--- src/rtl/oam_dma_ctrl_if.sv ---
// Bus bundle for the sprite DMA sequencer: CPU bus snoop, source memory port,
// PPU register port and status. The master side is the DMA controller.
interface oam_dma_ctrl_if;

    // CPU bus snoop and source memory return data
    logic        cpu_ce;
    logic [15:0] cpu_addr;
    logic        cpu_wr;
    logic [7:0]  cpu_wdata;
    logic [7:0]  mem_rdata;

    // CPU halt and bus ownership
    logic        cpu_rdy;
    logic        dma_active;

    // Source memory read port
    logic [15:0] dma_addr;
    logic        dma_rd;

    // PPU register port
    logic        ppu_cs_n;
    logic        ppu_we;
    logic [2:0]  ppu_reg_addr;
    logic [7:0]  ppu_wdata;

    // Completion pulse
    logic        dma_done;

    modport master (
        input  cpu_ce,
        input  cpu_addr,
        input  cpu_wr,
        input  cpu_wdata,
        input  mem_rdata,
        output cpu_rdy,
        output dma_active,
        output dma_addr,
        output dma_rd,
        output ppu_cs_n,
        output ppu_we,
        output ppu_reg_addr,
        output ppu_wdata,
        output dma_done
    );

    modport slave (
        output cpu_ce,
        output cpu_addr,
        output cpu_wr,
        output cpu_wdata,
        output mem_rdata,
        input  cpu_rdy,
        input  dma_active,
        input  dma_addr,
        input  dma_rd,
        input  ppu_cs_n,
        input  ppu_we,
        input  ppu_reg_addr,
        input  ppu_wdata,
        input  dma_done
    );

endinterface

--- src/rtl/oam_dma_ctrl.sv ---
// Sprite DMA sequencer. A CPU write to DMA_REG_ADDR latches a source page, halts
// the CPU and copies XFER_LEN bytes from {page, idx} into OAM through OAMDATA.
// All outputs come from flops; strobes are one clk wide per CPU cycle.
module oam_dma_ctrl #(
    parameter logic [15:0] DMA_REG_ADDR = 16'h4014,
    parameter logic [2:0]  OAM_REG_SEL  = 3'd4,
    parameter int unsigned XFER_LEN     = 256
) (
    input  logic           clk,
    input  logic           reset,
    oam_dma_ctrl_if.master bus
);

    // XFER_LEN is a power of two, so LEN-1 is both the wrap mask and the last index.
    localparam logic [7:0] IDX_LAST = 8'(XFER_LEN - 1);

    typedef enum logic [2:0] {
        ST_IDLE,
        ST_HALT,
        ST_ALIGN,
        ST_READ,
        ST_WRITE
    } state_t;

    state_t      state_q, state_d;
    logic        parity_q, parity_d;
    logic [7:0]  page_q, page_d;
    logic [7:0]  idx_q, idx_d;
    logic [7:0]  data_q, data_d;
    logic        rd_stb_q, rd_stb_d;
    logic        wr_stb_q, wr_stb_d;
    logic        done_q, done_d;

    logic        trigger;
    logic        last_byte;

    assign trigger   = bus.cpu_wr && (bus.cpu_addr == DMA_REG_ADDR);
    assign last_byte = (idx_q == IDX_LAST);

    // State and datapath registers; reset aborts any transfer in progress.
    always_ff @(posedge clk or posedge reset) begin
        if (reset) begin
            state_q  <= ST_IDLE;
            parity_q <= 1'b0;
            page_q   <= '0;
            idx_q    <= '0;
            data_q   <= '0;
            rd_stb_q <= 1'b0;
            wr_stb_q <= 1'b0;
            done_q   <= 1'b0;
        end else begin
            state_q  <= state_d;
            parity_q <= parity_d;
            page_q   <= page_d;
            idx_q    <= idx_d;
            data_q   <= data_d;
            rd_stb_q <= rd_stb_d;
            wr_stb_q <= wr_stb_d;
            done_q   <= done_d;
        end
    end

    // Next state: advance only on CPU-cycle edges; triggers outside IDLE are ignored.
    always_comb begin
        state_d = state_q;
        if (bus.cpu_ce) begin
            unique case (state_q)
                ST_IDLE:  if (trigger) state_d = ST_HALT;
                ST_HALT:  state_d = parity_q ? ST_ALIGN : ST_READ;
                ST_ALIGN: state_d = ST_READ;
                ST_READ:  state_d = ST_WRITE;
                ST_WRITE: state_d = last_byte ? ST_IDLE : ST_READ;
                default:  state_d = ST_IDLE;
            endcase
        end
    end

    // Datapath: page/idx capture and advance, read-data latch, parity, and the
    // registered strobes. Strobes are set only on the CPU-cycle edge entering
    // READ/WRITE so they last one clk even when cpu_ce is sparse.
    always_comb begin
        parity_d = parity_q;
        page_d   = page_q;
        idx_d    = idx_q;
        data_d   = data_q;
        rd_stb_d = 1'b0;
        wr_stb_d = 1'b0;
        done_d   = 1'b0;
        if (bus.cpu_ce) begin
            parity_d = ~parity_q;
            rd_stb_d = (state_d == ST_READ);
            wr_stb_d = (state_d == ST_WRITE);
            unique case (state_q)
                ST_IDLE: begin
                    if (trigger) begin
                        page_d = bus.cpu_wdata;
                        idx_d  = '0;
                    end
                end
                ST_READ: begin
                    data_d = bus.mem_rdata;
                end
                ST_WRITE: begin
                    idx_d  = (idx_q + 8'd1) & IDX_LAST;
                    done_d = last_byte;
                end
                default: begin
                end
            endcase
        end
    end

    // Outputs decoded from registered state only.
    always_comb begin
        bus.cpu_rdy      = (state_q == ST_IDLE);
        bus.dma_active   = (state_q != ST_IDLE);
        bus.dma_addr     = {page_q, idx_q};
        bus.dma_rd       = rd_stb_q;
        bus.ppu_cs_n     = ~wr_stb_q;
        bus.ppu_we       = wr_stb_q;
        bus.ppu_reg_addr = (state_q == ST_WRITE) ? OAM_REG_SEL : '0;
        bus.ppu_wdata    = (state_q == ST_WRITE) ? data_q : '0;
        bus.dma_done     = done_q;
    end

endmodule
--- src/flat_wrapper.sv ---
// flat-port wrapper written by rule: the top's interface ports become plain ports
module oam_dma_ctrl_flat 
#(
    parameter logic [15:0] DMA_REG_ADDR = 16'h4014,
    parameter logic [2:0]  OAM_REG_SEL  = 3'd4,
    parameter int unsigned XFER_LEN     = 256
)
  (clk, reset, bus_cpu_ce, bus_cpu_addr, bus_cpu_wr, bus_cpu_wdata, bus_mem_rdata, bus_cpu_rdy, bus_dma_active, bus_dma_addr, bus_dma_rd, bus_ppu_cs_n, bus_ppu_we, bus_ppu_reg_addr, bus_ppu_wdata, bus_dma_done);
  oam_dma_ctrl_if bus_i ();
  input  logic clk;
  input  logic reset;
  input wire logic [$bits(bus_i.cpu_ce)-1:0] bus_cpu_ce;
  input wire logic [$bits(bus_i.cpu_addr)-1:0] bus_cpu_addr;
  input wire logic [$bits(bus_i.cpu_wr)-1:0] bus_cpu_wr;
  input wire logic [$bits(bus_i.cpu_wdata)-1:0] bus_cpu_wdata;
  input wire logic [$bits(bus_i.mem_rdata)-1:0] bus_mem_rdata;
  output wire logic [$bits(bus_i.cpu_rdy)-1:0] bus_cpu_rdy;
  output wire logic [$bits(bus_i.dma_active)-1:0] bus_dma_active;
  output wire logic [$bits(bus_i.dma_addr)-1:0] bus_dma_addr;
  output wire logic [$bits(bus_i.dma_rd)-1:0] bus_dma_rd;
  output wire logic [$bits(bus_i.ppu_cs_n)-1:0] bus_ppu_cs_n;
  output wire logic [$bits(bus_i.ppu_we)-1:0] bus_ppu_we;
  output wire logic [$bits(bus_i.ppu_reg_addr)-1:0] bus_ppu_reg_addr;
  output wire logic [$bits(bus_i.ppu_wdata)-1:0] bus_ppu_wdata;
  output wire logic [$bits(bus_i.dma_done)-1:0] bus_dma_done;
  assign bus_i.cpu_ce = bus_cpu_ce;
  assign bus_i.cpu_addr = bus_cpu_addr;
  assign bus_i.cpu_wr = bus_cpu_wr;
  assign bus_i.cpu_wdata = bus_cpu_wdata;
  assign bus_i.mem_rdata = bus_mem_rdata;
  assign bus_cpu_rdy = bus_i.cpu_rdy;
  assign bus_dma_active = bus_i.dma_active;
  assign bus_dma_addr = bus_i.dma_addr;
  assign bus_dma_rd = bus_i.dma_rd;
  assign bus_ppu_cs_n = bus_i.ppu_cs_n;
  assign bus_ppu_we = bus_i.ppu_we;
  assign bus_ppu_reg_addr = bus_i.ppu_reg_addr;
  assign bus_ppu_wdata = bus_i.ppu_wdata;
  assign bus_dma_done = bus_i.dma_done;
  oam_dma_ctrl #(.DMA_REG_ADDR(DMA_REG_ADDR), .OAM_REG_SEL(OAM_REG_SEL), .XFER_LEN(XFER_LEN)) u_core (.clk(clk), .reset(reset), .bus(bus_i));
endmodule
--- config.mk ---
export PLATFORM = asap7
export DESIGN_NAME = oam_dma_ctrl_flat
export DESIGN_NICKNAME = d
export VERILOG_FILES = /design/src/rtl/oam_dma_ctrl_if.sv /design/src/rtl/oam_dma_ctrl.sv /design/src/flat_wrapper.sv
export SDC_FILE = /design/constraint.sdc
export NUM_CORES = 1
export LEC_CHECK = 0
export ABC_CLOCK_PERIOD_IN_PS = 230
export BUFFER_PORTS_ARGS = -buffer_cell BUFx2_ASAP7_75t_R
export CAP_MARGIN = 10
export CORE_AREA = 1 1 9.5 9.7
export CORNER = BC
export CTS_CLUSTER_SIZE = 14
export DETAILED_ROUTE_END_ITERATION = 10
export DIE_AREA = 0 0 10.5 10.7
export HOLD_SLACK_MARGIN = 3.0
export SETUP_SLACK_MARGIN = 50.0
export SLEW_MARGIN = 40
export SYNTH_ARGS = -nofsm -noshare
export SYNTH_HDL_FRONTEND = slang
export SYNTH_SLANG_ARGS = --single-unit
export TNS_END_PERCENT = 20
--- constraint.sdc ---
# times in ps, capacitances in fF
create_clock -name clk -period 230 [get_ports clk]
set_input_delay 11.5 -clock clk [delete_from_list [all_inputs] [get_ports clk]]
set_output_delay 11.5 -clock clk [all_outputs]
set_load 5 [all_outputs]
* Yosys cells after proc, flatten, opt, wreduce, memory -nomap -nowiden
Cells that the tools add are included.
** Cells by class
- $add $sub $neg :: 1
- Equal/unequal tests :: 9
- Mux-type cells :: 13
- Bitwise logic cells :: 2
- Reductions and logical operators :: 7
** Operators by type and width (count)
- $eq 16x15->1 const B :: 1
- $mux 8 :: 2
- $pmux 8 s2 :: 1
- $pmux 3 s5 :: 1
- $eq 3x2->1 const B :: 3
- $mux 3 :: 3
- $add 8x1->8 const B :: 1
- $eq 8x8->1 const B :: 1
- $eq 3x3->1 const B :: 2
- $reduce_and 3->1 :: 2
- $mux 1 :: 5
- $eq 3x1->1 const B :: 1
- $logic_not 3->1 :: 1
- $reduce_bool 3->1 :: 1
- $mux 2 :: 1
- $ne 2x1->1 const B :: 1
- $not 1->1 :: 2
- $reduce_and 2->1 :: 1
- $reduce_bool 2->1 :: 1
- $logic_and 1x1->1 :: 1
** Word-level totals
- Register bits after elaboration :: 31
- Bits of input ports :: 36
- Output and inout bits :: 33
- Logic and storage cells :: 40

* Logic depth before layout (Yosys ltp)
Gate-level depths: netlist of run 1.
- Depth after elaboration :: 7
- Depth in mapped cells :: 8
- Mapped depth without buffers :: 6

* Worst setup path after synthesis of run 1
No wires, ideal clock.
- Path type :: flip-flop to flip-flop
- Start point :: reg u_core.state_q[1]
- End point :: reg u_core.page_q[0]
- Library setup time :: 14.6 ps
- Arrival :: 188.5 ps
- Required time :: 215.4 ps
- Slack :: 26.8 ps
- Cell stages (with the launch flop) :: 8
- Path buffers :: 2
- Period minus slack after synthesis :: 203.2 ps
- Cell sequence :: DFFASRHQNx1 > AND3x4 > INVx2 > OR5x1 > BUFx6f > BUFx6f > NAND2x1 > OA21x2
** On the way
- Cells in the longest elaborated chain, start to end :: 2
** Ends and longest elaborated chain
- from (decl) :: RTL line oam_dma_ctrl.sv:25 : state_t state_q, state_d;
- from (signal assigned) :: RTL line oam_dma_ctrl.sv:52 : state_q <= state_d;
- $logic_not 3->1
- net bus_cpu_rdy :: RTL line flat_wrapper.sv:17 : output wire logic [$bits(bus_i.cpu_rdy)-1:0] bus_cpu_rdy;
- $reduce_and 3->1 (no line)
- to (signal assigned) :: RTL line oam_dma_ctrl.sv:54 : page_q <= page_d;
- to (decl) :: RTL line oam_dma_ctrl.sv:27 : logic [7:0] page_q, page_d;
The timed path passes the listed nets, and every way through them passes these cells.
A chain may end at the register's enable or synchronous reset.

* Worst setup path in the final report of run 1
- Start point :: reg u_core.state_q[2]
- End point :: reg u_core.data_q[1]
** On the way
- Cells in the longest elaborated chain, start to end :: 2
** Ends and longest elaborated chain
- $eq 3x2->1 :: RTL line oam_dma_ctrl.sv:93 : unique case (state_q)
- $reduce_and 2->1 (no line)
- to (signal assigned) :: RTL line oam_dma_ctrl.sv:56 : data_q <= data_d;
- to (decl) :: RTL line oam_dma_ctrl.sv:29 : logic [7:0] data_q, data_d;
Every way passes these cells.

==> results of run 1 <==
[kinds of logic (layout without fill, tap and decap cells)]
family                 count (synthesis)  count (layout)  share of synthesized area
other                                  2              33                    0.00357
AO/OA/AOI/OAI                         37              37                      0.169
flip-flops                            31              31                      0.479
buffers and inverters                 43             154                      0.104
AND/OR/NAND/NOR                       61              61                      0.237
XOR/XNOR                               1               1                    0.00654
[per-stage QoR]
step / area, sq um / util / hold slack [ps] / power [mW] / setup slack, ps
after global routing: 36.1 / 0.511 / 3.42 / 0.984 / 36.7
final: 36.1 / 0.511 / 4.41 / 0.951 / 42.6
after detailed placement: 31.8 / 0.450 / 27.9 / 0.762 / 33.2
after global placement: 31.8 / 0.450 / 27.9 / 0.762 / 35.1
after CTS: 36.0 / 0.510 / 3.24 / 0.953 / 41.5
after floorplan: 26.0 / - / 11.8 / 0.692 / 33.2
[layer usage]
metal	track usage	share of wire	up-vias
M7	0	0	-
M3	0.115	0.45	95
M1	-	-	809
M4	0.0209	0.078	34
M6	0	0	0
M2	0.131	0.42	1043
M5	0.0279	0.057	0
[worst paths after layout]
check,startpoint,endpoint,cells past startpoint
setup / recovery,u_core.state_q[2],u_core.data_q[1],5
hold / removal,bus_cpu_ce,u_core.bus.dma_rd,3
setup reg to reg,u_core.state_q[2],u_core.data_q[1],5
hold reg to reg,u_core.page_q[0],u_core.page_q[0],2
max in group asynchronous,reset,u_core.bus.dma_rd,4
min in group asynchronous,reset,u_core.data_q[3],4
[what timing repair did]
action	in CTS	in global routing
hold buffers	34	0
setup buffers	9	1
pin swaps	2	0
endpoints found under the setup margin	36	32
gates resized for setup	6	0
hold endpoints to repair	51	0
[synth_stat cells (all sizes together)]
library cell	count
OA21	20
NAND2	19
XNOR2	1
OR5	4
OR2	4
BUF	11
AND3	6
DFFASRHQN	31
AND5	1
NOR2	11
OR4	6
AND2	5
AO221	1
TIEHI	1
TIELO	1
OAI21	6
OR3	4
AND4	1
AO21	7
INV	32
OA31	3
[cell type report]
| cell class | count | area, sq um |
|---|---|---|
| flip-flops and latches | 31 | 11.8 |
| fillers | 408 | 34.5 |
| repair buffers | 114 | 8.57 |
| well taps | 62 | 1.81 |
| tie cells | 33 | 1.44 |
| clock buffers | 8 | 0.744 |
| multi-input cells | 99 | 10.3 |
| inverters | 32 | 1.46 |
[where the power goes]
part           total [mW]  internal (mW)  switching [mW]  leakage, nW
clock               0.139         0.0694          0.0698        0.533
sequential          0.339          0.281          0.0580         3.73
combinational       0.472          0.225           0.247         15.6
[state kept, by name (all words and copies together), names as in the netlist]
| name | count |
|---|---|
| u_core.data_q | 8 |
| u_core.idx_q | 8 |
| u_core.page_q | 8 |
| u_core.state_q | 3 |
| u_core.bus.dma_done | 1 |
| u_core.bus.dma_rd | 1 |
| u_core.bus.ppu_we | 1 |
| u_core.parity_q | 1 |
[worst reg2reg max path, stage delays in order (launching register included)]
cell,delay (ps)
DFFASRHQNx1,57
INVx1,29
OR4x1,31
BUFx3,25
NAND2x1,17
OA21x2,17
==> impl_metrics.csv, run 1 <==
group,metric,value,unit
yosys,synthDistinctLibCells,28,
setup_path,cp.required,255,ps
detailed_routing,antenna_left,0,
timing,rsz0062_at_grt,"true",
die,die-area,112,sq um
yosys,synth.top_cell.area_share,0.479,
timing,tightestPinTransition,69.8,ps
timing,timing.fmax,5340,MHz
pwr,vdd_drop_max,4820,uV
layout,antenna_cells,0,
setup_path,max_stage_delay,57,ps
setup_path,worst_ep_arrival_time,212,ps
global_route,grt_max_degree,32,
yosys,synth_seq_cells,31,
timing,setup_viol,0,
detailed_routing,avgRoutedWirePerCell,1.39,microns
layout,nets,352,
die,row_count,31,
timing,maxSlewViolCount,0,
pwr,powerDensity,26400,mW/mm^2
yosys,netlist_area,24.5,sq um
setup_path,path_max_fanout,17,
detailed_routing,remaining_drc_errors,0,
clock_network,cts-root-buf,"BUFx2",
timing,slew-limit-headroom,0.782,
timing,fin_crit,187,ps
setup_path,crit_path_end_kind,"flop",
clock_network,cts_tree,"built",
clock_network,worstSkewPairLatency,38,ps
yosys,synth_top_area_cell,"DFFASRHQNx1",
die,dieHeight,10.7,microns
layout,final_cell_mix,"BUFx2, DFFASRHQNx1, TIEHIx1, INVx1, OA21x2",
clock_network,cts_buffers,5,
setup_path,crit_type,"flop to flop",
placed_design,io_buffers,66,
layout,final_common_cell,"BUFx2",
global_route,grt_first_pass_wirelength,877,microns
setup_path,slowest_stage,"DFFASRHQNx1",
die,ios,69,
timing,finalCritPeriodShare,0.815,
detailed_routing,drt_iter0_markers,33,
run,cap_violations,0,
setup_path,startpoint_type,"flop",
yosys,synthTopCellsByArea,"DFFASRHQNx1, OA21x2, NAND2x1",
setup_path,rrSetupSlack,43,ps
pwr,p_leak,19.9,nW
status,status,"completed",
detailed_routing,routed_wl,525,microns
global_route,grt-ovfl-total,0,
detailed_routing,m3WireLength,234,microns
detailed_routing,routedLengthm2,219,microns
yosys,netlist_instances,175,
clock_network,path_clk_slew,21,ps
yosys,syn_area_per_cell,0.140,sq um
detailed_routing,dr.pass1.iters,3,
setup_path,critical_path_buf_inv_count,2,
timing,skew,4.08,ps
layout,final_cells,379,
timing,finalSetupTns,0,ps
placed_design,dpl.cell_count,327,
yosys,ys_seq_area_frac,0.479,
detailed_routing,viasPerCell,5.23,
clock_network,cts.path.max_buffers,2,
layout,drive_gt1_frac,0.514,
min_path,min_path_type,"primary input to flop",
global_route,first_global_vias,1985,
clock_network,htree_levels,2,
detailed_routing,routed-via-count,1981,
layout,area_growth,47.0,%
timing,finalHoldViolCount,0,
yosys,yosysWarnings,1,
placed_design,dpl.hpwl,367,microns
placed_design,place_congestion,0.536,
die,core,70.5,sq um
detailed_routing,dr_wl_m4,41,microns
clock_network,cts_sinks,31,
setup_path,crit_chain,"INVx1, OR4x1, BUFx3, NAND2x1, OA21x2",
die,initial_core_util,0.348,
setup_path,critPathTopFamily,"flip-flops",
die,die_x,10.5,microns
global_route,grt.total_usage,0.0602,
Power figures use the tool's default switching activity.
==> run 2: changes to the inputs <==
- ABC_CLOCK_PERIOD_IN_PS: 230 -> 190
- clock period: 230 -> 190 ps (I/O delays scaled with it)
==> run 2 against run 1 <==
Compared with the run above:
- sequential cell count unchanged
- critical path depth is 2 higher
- die area unchanged
- register-to-register slack got worse by 41 ps
- core utilization grew 4.6 points
- clock-buffer cell count fell by 1
- sequential power increased by 26%
- via count grew 3.5%
- combinational power up 43%
- clock skew fell by 1.1 ps
- power rose by 35%
- largest power group unchanged
==> impl_metrics.csv, run 2 (synthesized netlist as in run 1, its figures left out) <==
group,metric,value,unit
status,status,"completed",
layout,top_regs,"u_core.data_q x8, u_core.idx_q x8, u_core.page_q x8",
timing,postLayoutSetupSlackWorst,1.53,ps
timing,finalCritPeriodShare,0.992,
layout,drive_gt1_frac,0.597,
pwr,power,1.29,mW
layout,final_cell_mix,"BUFx2, DFFASRHQNx1, TIEHIx1, INVx1, OA21x2",
timing,holdWs,4.49,ps
pwr,p_leak,24.7,nW
die,core,70.5,sq um
clock_network,cts-root-buf,"BUFx2",
layout,antenna_cells,0,
min_path,min_path_type,"primary input to asynchronous set/reset pin",
clock_network,worstSkewPairLatency,37,ps
detailed_routing,drt_iter0_markers,40,
timing,skew,2.99,ps
timing,finalHoldViolCount,0,
timing,rsz0062_at_grt,"true",
setup_path,crit_type,"flop to flop",
placed_design,place_area,32.8,sq um
global_route,grt.total_usage,0.0594,
detailed_routing,viasPerCell,5.30,
setup_path,cp.required,215,ps
detailed_routing,antenna_left,0,
die,die-area,112,sq um
clock_network,cts_buffers,5,
placed_design,place_ws,9.35,ps
setup_path,worst_ep_arrival_time,213,ps
die,ios,69,
clock_network,cts_tree,"built",
placed_design,dpl.hpwl,384,microns
global_route,grt_first_pass_wirelength,857,microns
pwr,vdd_drop_max,5340,uV
global_route,first_global_vias,2039,
placed_design,io_buffers,66,
detailed_routing,routed-via-count,2051,
detailed_routing,highest_layer,"M5",
detailed_routing,avgRoutedWirePerCell,1.35,microns
layout,postLayoutCellArea,39.3,sq um
layout,final_common_cell,"BUFx2",
setup_path,reg2reg_depth,7,
layout,final_cells,387,
detailed_routing,routed_wl,524,microns
detailed_routing,remaining_drc_errors,0,
setup_path,path_max_fanout,15,
die,initial_core_util,0.348,
die,die_x,10.5,microns
clock_network,cts.path.max_buffers,2,
detailed_routing,routedLengthm2,205,microns
timing,timing.fmax,5310,MHz
layout,nets,360,
timing,fin_crit,188,ps
clock_network,htree_levels,2,
timing,setup_viol,0,
timing,tightestPinTransition,72.1,ps
detailed_routing,dr.pass1.iters,4,
clock_network,path_clk_slew,22,ps
die,dieHeight,10.7,microns
detailed_routing,dr_wl_m4,46,microns
global_route,grt-ovfl-total,0,
timing,slew-limit-headroom,0.775,
setup_path,startpoint_type,"flop",
die,row_count,31,
layout,area_growth,60.3,%
run,cap_violations,0,
clock_network,cts_sinks,31,
placed_design,place_congestion,0.539,
timing,maxSlewViolCount,0,
global_route,grt_max_degree,32,
pwr,powerDensity,32700,mW/mm^2
setup_path,crit_path_end_kind,"flop",
detailed_routing,m3WireLength,239,microns
placed_design,dpl.cell_count,337,
-- run 2: changes by cell type in the layout (fill, tap and decap cells not counted), moves of 6 or more --
| cell | before | now |
|---|---|---|
| NAND2x2 | 1 | 7 |
| INVx1 | 30 | 22 |
| BUFx6f | 1 | 19 |
| BUFx2 | 107 | 90 |
| NOR2x1 | 11 | 3 |
| NOR2x2 | 0 | 8 |
| NAND2x1 | 18 | 12 |
-- run 2: layout make-up --
type                    instances  area [sq um]
flip-flops and latches         31          11.8
well taps                      62          1.81
fillers                       409          31.2
clock buffers                   7         0.773
inverters                      32          1.69
tie cells                      33          1.44
multi-input cells              99          11.1
clock inverters                 1        0.0729
repair buffers                122          10.7
-- run 2: repair_timing --
item | in CTS | in global routing
setup buffers | 3 | 3
endpoints found under the hold margin | 52 | 0
pin swaps | 1 | 18
endpoints found under the setup margin | 47 | 48
gates resized for setup | 9 | 74
cloned | 0 | 1
hold buffers | 35 | 0
-- run 2: worst max-delay path: stages, from the launching register on --
cell and delay, ps:
DFFASRHQNx1 51, BUFx3 18, AND3x4 22, INVx4 5, OR5x1 30, BUFx6f 19, NAND2x1 11, OA21x2 17
-- run 2: per-layer routing --
layer / GRT usage / vias up
M7: 0 / -
M6: 0 / 0
M5: 0.0310 / 0
M4: 0.0213 / 36
M3: 0.110 / 106
M2: 0.131 / 1084
M1: - / 825
-- run 2: path summary, 6_finish.rpt --
| check | from | end | slack (ps) |
|---|---|---|---|
| max in group asynchronous | reset | u_core.bus.dma_rd | 165 |
| worst max register to register | u_core.state_q[0] | u_core.page_q[0] | 2 |
| worst min register to register | u_core.page_q[2] | u_core.page_q[2] | 47 |
| worst max-delay path | u_core.state_q[0] | u_core.page_q[0] | 2 |
| worst min-delay path | reset | u_core.data_q[4] | 4 |
| min in group clk | bus_cpu_ce | u_core.parity_q | 5 |
-- run 2: per-stage QoR --
stage	utilization	TNS, ps
6_report	0.557	0
5_1_grt	0.557	-7.95
4_1_cts	0.520	0
3_5_place_dp	0.465	0
3_3_place_gp	0.465	0
2_1_floorplan	-	-13.5
-- run 2: report_power, final --
group	switching, mW	internal, mW	leakage [nW]
sequential	0.0856	0.340	3.73
clock	0.0883	0.0971	0.647
combinational	0.330	0.346	20.3
==> run 3: changes to the inputs <==
--- a/config.mk
+++ b/config.mk
@@ -7,6 +7,6 @@
 export LEC_CHECK = 0
+export ABC_AREA = 1
 export ABC_CLOCK_PERIOD_IN_PS = 190
 export BUFFER_PORTS_ARGS = -buffer_cell BUFx2_ASAP7_75t_R
-export CAP_MARGIN = 10
-export CORE_AREA = 1 1 9.5 9.7
+export CORE_AREA = 1 1 10.4 10.6
 export CORNER = BC
@@ -14,3 +14,3 @@
 export DETAILED_ROUTE_END_ITERATION = 10
-export DIE_AREA = 0 0 10.5 10.7
+export DIE_AREA = 0 0 11.4 11.6
 export HOLD_SLACK_MARGIN = 3.0
--- a/constraint.sdc
+++ b/constraint.sdc
@@ -4,2 +4,2 @@
 set_output_delay 9.5 -clock clk [all_outputs]
-set_load 5 [all_outputs]
+set_load 10 [all_outputs]
==> run 3 against run 2 <==
Compared with the run above:
- area after synthesis up 23%
- power shrank 17%
- combinational power is 14% lower
- first-iteration DRC count grew 7.5%
- register-to-register slack better by 16 ps
- via count up 15%
- cell area rose by 13%
- clock-buffer cell count is the same
- final cell count up 17%
- critical path type unchanged
- largest power group unchanged
==> impl_metrics.csv, run 3 <==
group,metric,value,unit
timing,tightestPinTransition,72.8,ps
global_route,grt_max_degree,32,
die,dieHeight,11.6,microns
die,die-area,132,sq um
clock_network,cts.path.max_buffers,2,
yosys,synth_comb_area_leader,"simple AND/OR/NAND/NOR gates",
detailed_routing,remaining_drc_errors,0,
setup_path,path_max_fanout,8,
timing,finalCritPeriodShare,0.908,
layout,fillers,510,
clock_network,htree_levels,2,
global_route,grt_first_pass_wirelength,1010,microns
status,status,"completed",
yosys,synth_seq_cells,31,
placed_design,dpl.hpwl,455,microns
detailed_routing,viasPerCell,5.19,
timing,timing.fmax,5800,MHz
global_route,first_global_vias,2331,
placed_design,dpl.cell_count,391,
layout,nets,419,
detailed_routing,avgRoutedWirePerCell,1.33,microns
setup_path,cp.required,218,ps
die,die_x,11.4,microns
yosys,synth_most_common_cell,"NOR2x1",
layout,final_common_cell,"BUFx2",
yosys,synthDistinctLibCells,27,
pwr,power,1.07,mW
yosys,synth-async-reset-ratio,1.00,
yosys,synthFlopType,"DFFASRHQNx1",
clock_network,cts_tree,"built",
die,initial_core_util,0.341,
yosys,yosys.area_share.simple,0.368,
clock_network,cts-root-buf,"BUFx2",
setup_path,crit_path_end_kind,"flop",
run,cap_violations,0,
timing,fin_crit,172,ps
clock_network,worstSkewPairLatency,38,ps
pwr,vdd_drop_max,5750,uV
die,core,88.3,sq um
timing,rsz0062_at_grt,"true",
timing,finalHoldViolCount,0,
layout,antenna_cells,0,
yosys,synth_top_area_cell,"DFFASRHQNx1",
placed_design,place_area,38.3,sq um
detailed_routing,antenna_left,0,
setup_path,worst_ep_arrival_time,201,ps
layout,area_growth,47.3,%
timing,finalSetupTns,0,ps
yosys,synth.top_cell.area_share,0.391,
clock_network,cts_sinks,31,
layout,drive_gt1_frac,0.461,
placed_design,io_buffers,66,
yosys,syn_area_per_cell,0.135,sq um
timing,setup_viol,0,
timing,skew,3.55,ps
detailed_routing,dr.pass1.iters,2,
global_route,grt.total_usage,0.0579,
clock_network,path_clk_slew,25,ps
pwr,p_leak,24.9,nW
yosys,yosys.area_share.adder,0,
detailed_routing,routed-via-count,2355,
yosys,ys_top_cells_by_count,"NOR2x1, NAND2x1, DFFASRHQNx1",
layout,top_regs,"u_core.data_q x8, u_core.idx_q x8, u_core.page_q x8",
yosys,synthXorXnorAreaFrac,0.0160,
yosys,ys_seq_area_frac,0.391,
setup_path,startpoint_type,"flop",
min_path,min_path_type,"primary input to asynchronous set/reset pin",
timing,maxSlewViolCount,0,
yosys,netlist_instances,223,
placed_design,place_congestion,0.518,
yosys,synth-compound-area-share,0.145,
layout,final_cells,454,
yosys,yosysWarnings,1,
detailed_routing,drt_iter0_markers,43,
setup_path,crit_type,"flop to flop",
detailed_routing,routed_wl,604,microns
timing,holdWs,5.83,ps
yosys,synthTopCellsByArea,"DFFASRHQNx1, NOR2x1, NAND2x1",
die,ios,69,
layout,postLayoutCellArea,44.3,sq um
global_route,grt-ovfl-total,0,
die,row_count,35,
pwr,powerDensity,24100,mW/mm^2
yosys,netlist_area,30.1,sq um
layout,final_cell_mix,"BUFx2, NOR2x1, NAND2x1, DFFASRHQNx1, TIEHIx1",
timing,slew-limit-headroom,0.772,
clock_network,cts_buffers,5,
## run 3: changes by cell type in the layout (fill, tap and decap cells not counted), moves of 7 or more
cell,before,now
AO21x2,0,8
NAND3x1,0,10
AOI21x1,0,7
OA21x2,20,4
OAI21x1,6,17
NOR2x1,3,37
NAND2x1,12,33
BUFx6f,19,9
BUFx3,16,29
## run 3: kinds of logic after synthesis
logic type      after synthesis
flops                        31
buf+inv                      40
simple gates                107
xor+xnor                      3
other cells                   2
compound gates               40
## run 3: metal layers
| metal | vias to the layer above | global-route usage | share of wire | routed length (microns) |
|---|---|---|---|---|
| M1 | 973 | - | - | - |
| M2 | 1227 | 0.119 | 0.36 | 218 |
| M3 | 115 | 0.121 | 0.50 | 305 |
| M4 | 40 | 0.0198 | 0.083 | 50 |
| M5 | 0 | 0.0234 | 0.050 | 30 |
| M6 | 0 | 0 | 0 | 0 |
| M7 | - | 0 | 0 | 0 |
## run 3: timing repair
action	4_1_cts	5_1_grt
hold endpoints to repair	49	0
hold buffers	34	0
setup buffers	5	15
gates cloned	1	0
gates resized for setup	26	6
setup endpoints to repair	48	48
pin swaps	2	6
## run 3: where the power goes
| group | total [mW] | leakage, nW | switching [mW] | internal [mW] |
|---|---|---|---|---|
| sequential | 0.311 | 3.29 | 0.0497 | 0.262 |
| combinational | 0.582 | 21.0 | 0.337 | 0.246 |
| clock | 0.172 | 0.554 | 0.0911 | 0.0808 |
| total | 1.07 | 24.9 | 0.478 | 0.588 |
## run 3: final timing paths
path	endpoint	cells past startpoint	start	slack, ps
max in group asynchronous	u_core.idx_q[5]	4	reset	165
worst min register to register	u_core.page_q[2]	3	u_core.page_q[2]	46
worst min-delay path	u_core.page_q[1]	4	reset	6
min in group clk	u_core.page_q[3]	5	bus_cpu_wdata[3]	6
worst max-delay path	u_core.page_q[1]	6	u_core.state_q[0]	18
worst max register to register	u_core.page_q[1]	6	u_core.state_q[0]	18
## run 3: layout make-up
cell class | count | area, sq um | area share
Tap cell | 70 | 2.04 | 0.0461
Timing Repair Buffer | 128 | 10.4 | 0.235
Multi-Input combinational cell | 151 | 16.3 | 0.368
Clock inverter | 1 | 0.0875 | 0.00197
Clock buffer | 7 | 0.671 | 0.0151
Sequential cell | 31 | 11.8 | 0.265
Inverter | 33 | 1.57 | 0.0355
Tie cell | 33 | 1.44 | 0.0326
## run 3: critical path, stage by stage, from the launching register on
cell and delay (ps):
DFFASRHQNx1 49, AND2x4 21, BUFx3 16, AND3x1 28, BUFx3 27, NAND3x1 10
NAND2x1 9
## run 3: through the flow
stage                      util  worst slack, ps
after detailed placement  0.434             22.8
after floorplan               -             22.3
final                     0.502             17.5
after global routing      0.502             11.4
after global placement    0.434             25.0
after CTS                 0.484             17.2
